**src/rtl/data_mem_responder.sv**
```systemverilog
// data_mem_responder: fixed-latency word-addressed data memory for a pipeline MEM stage
// Ports: clk, reset (async, active-high); read_En/write_En/DataAddress/WriteData request;
// ReadData (held load result), rd_valid (load-done pulse), mem_stall (comb freeze), addr_err (reject pulse)
module data_mem_responder #(
  parameter int DEPTH   = 64,
  parameter int LATENCY = 2
) (
  input  logic        clk,
  input  logic        reset,
  input  logic        read_En,
  input  logic        write_En,
  input  logic [31:0] DataAddress,
  input  logic [31:0] WriteData,
  output logic [31:0] ReadData,
  output logic        rd_valid,
  output logic        mem_stall,
  output logic        addr_err
);
  localparam int AW = $clog2(DEPTH);
  localparam logic [1:0] IDLE = 2'd0, BUSY = 2'd1, DONE = 2'd2;
  logic [1:0]    state;
  logic [3:0]    cnt;
  logic          op_wr;
  logic [AW-1:0] idx;
  logic [31:0]   wdata;
  logic [31:0]   mem [DEPTH];
  logic          req, err, acc, last;
  always_comb begin
    req       = read_En | write_En;
    err       = req & ((read_En & write_En) | (|DataAddress[1:0]) | (DataAddress >= 32'(DEPTH * 4)));
    acc       = (state == IDLE) & req & ~err;
    last      = (state == BUSY) & (cnt == 4'd0);
    mem_stall = acc | (state == BUSY);
  end
  always_ff @(posedge clk or posedge reset)
    if (reset) begin
      state    <= IDLE;
      cnt      <= 4'd0;
      op_wr    <= 1'b0;
      idx      <= '0;
      wdata    <= '0;
      ReadData <= '0;
      rd_valid <= 1'b0;
      addr_err <= 1'b0;
    end else begin
      rd_valid <= last & ~op_wr;
      addr_err <= (state == IDLE) & err;
      if (acc) begin
        state <= BUSY;
        cnt   <= 4'(LATENCY - 1);
        op_wr <= write_En;
        idx   <= DataAddress[AW+1:2];
        wdata <= WriteData;
      end else if (last) state <= DONE;
      else if (state == BUSY) cnt <= cnt - 4'd1;
      else if (state == DONE) state <= IDLE;
      if (last & ~op_wr) ReadData <= mem[idx];
    end
  // storage is deliberately outside the reset domain; an abandoned store never reaches `last`
  always_ff @(posedge clk)
    if (last & op_wr) mem[idx] <= wdata;
endmodule

```
**config.mk**
```make
export PLATFORM = ihp-sg13g2
export DESIGN_NAME = data_mem_responder
export DESIGN_NICKNAME = d
export VERILOG_FILES = /design/src/rtl/data_mem_responder.sv
export SDC_FILE = /design/constraint.sdc
export NUM_CORES = 2
export LEC_CHECK = 0
export BUFFER_PORTS_ARGS = -buffer_cell sg13g2_buf_2
export CAP_MARGIN = 20
export CORE_MARGIN = 22
export CORE_UTILIZATION = 25
export CTS_CLUSTER_SIZE = 6
export DETAILED_ROUTE_END_ITERATION = 10
export SYNTH_ARGS = -nofsm -noshare
export SYNTH_HDL_FRONTEND = slang
export SYNTH_SLANG_ARGS = --single-unit
```
**constraint.sdc**
```tcl
create_clock -name clk -period 3.5 [get_ports clk]
set_input_delay 0.7 -clock clk [delete_from_list [all_inputs] [get_ports clk]]
set_output_delay 0.7 -clock clk [all_outputs]
set_load 0.01 [all_outputs]
```
### Word level (Yosys, flattened, before mapping)

Memory sizes are Yosys's and may differ from the RTL's. A register that Yosys moved wholly into a read port is not among the register bits.
Index checks and enable logic that the tools add are counted.

* add/sub/neg operators: 1
* multiply operators: 0
* div/mod/pow operators: 0
* magnitude comparators: 1
* eq/ne operators: 4
* shift operators: 0
* mux-type cells: 9
* bitwise logic cells: 14
* reduce and logical (&&, ||, !) cells: 7

Operators with widths (number)
* 32-bit by 9-bit >= comparator with 1-bit output (second input constant): 1
* 4-bit two-way mux: 3
* 1-bit AND: 8
* 2-bit two-way mux: 4
* 4-bit logical NOT: 1
* 1-bit bitwise OR: 4
* 2-bit AND reduction: 2
* 4-bit by 1-bit subtractor with 4-bit output (second input constant): 1
* 3-bit inequality test (second input constant): 1
* 3-bit nonzero test: 1
* 2-bit by 1-bit equality test with 1-bit output (second input constant): 1
* 2-bit equality test (second input constant): 1
* 2-bit logical NOT: 1
* 1-bit two-way mux: 2
* 2-bit inequality test (second input constant): 1
* 1-bit inverter: 2
* 2-bit nonzero test: 1
* 2-bit OR reduction: 1

* register bits after elaboration: 47
* latch bits: 0
* bits in writable memories: 2048
* memory bits (read-only): 0
* output and inout bits: 35
* memories: 1

Memory list
* mem: words 64, bits a word 32, rd ports 1, clocked after memory_dff 1, write ports 1, RTL line 26 `logic [31:0] mem [DEPTH];`

### Depth between registers and ports, before layout

* word-level depth: 8
* mapped depth: 12

### Least setup slack after synthesis

OpenSTA, ideal clock, no wires.

* path kind: input -> output
* from: input port DataAddress[1]
* to: output port mem_stall
* arrival: 1296 ps
* required time: 2800 ps
* slack: 1504 ps
* stages: 5
* path buffers: 1
* cells stage by stage: nor4_1 > nand3_1 > nor4_1 > buf_1 > or2_1

* word-level cells in the longest chain between the ends: 7
* elaborated cells between the ends (all ways): 8

Ends and longest elaborated chain
* start, declared: RTL line 12 `input logic [31:0] DataAddress,`
* branches (longest 2 deep; another with 32-bit by 9-bit >= comparator with 1-bit output)
* 1-bit bitwise OR (*): RTL line 30 `err = req & ((read_En & write_En) | (|DataAddress[1:0]) | (DataAddress >= 32'(DEPTH * 4)));`
* 1-bit AND (*): RTL line 30
* 1-bit inverter (*): RTL line 31 `acc = (state == IDLE) & req & ~err;`
* 1-bit AND (*): RTL line 31
* 1-bit bitwise OR (*): RTL line 33 `mem_stall = acc | (state == BUSY);`
* end, declared: RTL line 16 `output logic mem_stall,`

Every way passes the cells marked *.

### Worst setup path in the final report

* from: register idx[3]
* to: memory mem[32][2]

RTL lines
* start, declared: RTL line 24 `logic [AW-1:0] idx;`
* start signal, assigned: RTL line 52 `idx <= DataAddress[AW+1:2];`
* end, declared: RTL line 26

No word-level cell before the write port.

==> results.json <==
{
  "drv_fanout": 3,
  "grt_max_degree": 17,
  "drive_gt1_share_pct": 8.84,
  "routed_wl_um": 486000,
  "power_leakage_nw": 34400,
  "status": "finished with violations",
  "final_cells": 10000,
  "drv_cap": 0,
  "dieArea_mm2": 0.824,
  "crit_type": "flip-flop to flip-flop",
  "finalSetupTns_ns": 0,
  "slew_headroom_pct": 54.3,
  "final_util_pct": 29.2,
  "grt_pass1_wl_um": 661000,
  "grt_setup_unrepaired": "false",
  "finalPower_w": 0.0613,
  "finalSetupViolCount": 0,
  "hold_viol_final": 0,
  "pin_count": 103,
  "ctsResizeCount": 0,
  "skew_ns": 0.0307,
  "h-tree-depth": 6,
  "portBuffers": 102,
  "first_global_vias": 68700,
  "dp_cells": 9569,
  "wl_per_cell_um": 48.3,
  "powerDensity_mw_per_mm2": 282,
  "root_buffer": "buf_16",
  "cts_tree": "done",
  "cts_inserted_buffers": 436,
  "final_max_slew_viol_count": 0,
  "vias": 65600,
  "syn_area_mm2": 0.187,
  "die_h_um": 908,
  "tightest_slew_ns": 1.14,
  "clkSinkCount": 2127,
  "coreArea_mm2": 0.744,
  "fmax_mhz": 318,
  "taps": 0,
  "antenna_found_initial": 12,
  "rows": 228,
  "grt-ovfl-total": 0,
  "viasPerCell": 6.53,
  "die-width_um": 908,
  "ys_warn_count": 1,
  "finalCritPeriodShare_pct": 89.9,
  "layout_common_cells": "2436 x mux2_1, 2127 x dfrbpq_1, 2048 x tiehi, 900 x buf_1, 465 x buf_16",
  "drc": 0,
  "period_needed_ns": 3.14,
  "crit_fanout": 8,
  "seqPwrFrac_pct": 53.7,
  "combPwrFrac_pct": 0.5,
  "swShare_pct": 14.7,
  "hpwl_um": 361000,
  "arrival_ns": 3.48,
  "clock_latency_ns": 0.47,
  "drtIter0Drc": 4505,
  "avgSynthCellArea_um2": 26.1,
  "postRouteAntennaNets": 0,
  "area_growth_pct": 16.3,
  "postCtsSetupBuffers": 0,
  "clk_pin_slew_ns": 0.02,
  "violations": "fanout limit",
  "cp-end-kind": "flip-flop",
  "dr.pass1.iters": 5,
  "vdd_drop_max_v": 0.00743,
  "place_congestion": 0.482,
  "p_sw_w": 0.00902,
  "synthFlopType": "dfrbpq_1",
  "ctsHoldBuffers": 0,
  "synth-seq-cells": 2127,
  "start_util_pct": 25.1,
  "start_kind": "flip-flop",
  "p_clk_share_pct": 45.7,
  "p_int_w": 0.0523,
  "synthCells": 7148,
  "crit_required_ns": 3.84,
  "worst_hold_path_type": "flip-flop to flip-flop",
  "clock_path_buffers": 4,
  "yosysUniqueCellTypes": 36,
  "grtUsageTotal_pct": 7.31,
  "final_common_cell": "mux2_1",
  "final_nets": 10100,
  "yosysSeqAreaShare_pct": 55.9
}
-- cell type report --
type | count | area [um2]
Fill cell | 47300 | 527000
Sequential cell | 2127 | 104000
Multi-Input combinational cell | 4099 | 66300
Clock buffer | 466 | 21100
Tie cell | 2048 | 14900
Timing Repair Buffer | 1241 | 10200
Inverter | 54 | 301
Antenna cell | 13 | 70.8
-- through the flow --
stage,hold slack (ns),setup WS (ns),cell area [um2]
after floorplan,0.263,1.22,201000
after global placement,0.281,0.397,196000
after detailed placement,0.288,0.385,196000
after CTS,0.199,0.337,217000
after global routing,0.182,0.224,217000
final,0.291,0.355,217000
-- final timing paths --
kind	from	endpoint	slack, ns	cells past startpoint
max reg2reg	idx[3]	mem[32][2]	0.36	6
min reg2reg	cnt[3]	cnt[3]	0.29	2
max	idx[3]	mem[32][2]	0.36	6
min	cnt[3]	cnt[3]	0.29	2
max in group asynchronous	reset	idx[5]	1.66	5
min in group asynchronous	reset	ReadData[26]	1.02	2
-- state kept, by name (all words and copies together), names as in the netlist, 2 cells and up --
| register | cells |
|---|---|
| mem | 2048 |
| ReadData | 32 |
| wdata | 32 |
| idx | 6 |
| cnt | 4 |
| state | 2 |
-- per-layer routing --
| layer | vias to the layer above | routed length (um) | track usage (%) |
|---|---|---|---|
| Metal2 | 31800 | 229000 | 16.0 |
| Metal4 | 112 | 18300 | 0.307 |
| Metal5 | - | 1730 | 0.0423 |
| Metal3 | 1895 | 237000 | 13.1 |
| Metal1 | 31700 | - | - |
-- synthesized netlist by cell type, types with 68 or more instances --
| library cell | n | area share (%) |
|---|---|---|
| a21o_1 | 73 | 0.50 |
| a21oi_1 | 149 | 0.72 |
| a221oi_1 | 196 | 1.5 |
| a22oi_1 | 357 | 2.1 |
| buf_1 | 280 | 1.1 |
| buf_16 | 126 | 3.1 |
| buf_2 | 113 | 0.55 |
| buf_4 | 133 | 1.0 |
| buf_8 | 215 | 2.7 |
| dfrbpq_1 | 2127 | 56 |
| mux2_1 | 2436 | 24 |
| mux4_1 | 166 | 3.4 |
| nand2_1 | 74 | 0.29 |
| nand2b_1 | 68 | 0.33 |
| nor2_1 | 84 | 0.33 |
| o21ai_1 | 187 | 0.91 |
-- worst max-delay path, stage by stage, from the launching register on --
cell and delay [ns]:
dfrbpq_1 0.26, buf_1 0.17, nor2b_1 0.31, nand2_1 0.76
nor2_2 0.93, buf_4 0.39, mux2_1 0.20
-- kinds of logic after synthesis --
group | after synthesis | synth area share (%)
DFF | 2127 | 55.9
other | 1 | 0.00389
and+or+nand+nor | 535 | 2.72
AOI/OAI and AO/OA | 962 | 5.73
muxes | 2602 | 27.1
buffers and inverters | 921 | 8.62
-- power groups by stage --
stage               clock (W)  combinational [W]  sequential (W)
floorplan                   0           0.000226          0.0332
global placement            0           0.000288          0.0332
detailed placement          0           0.000287          0.0332
CTS                    0.0279           0.000287          0.0329
global route           0.0289           0.000382          0.0329
finish                 0.0280           0.000324          0.0329
Note: power is estimated with default switching activity, not from simulation.
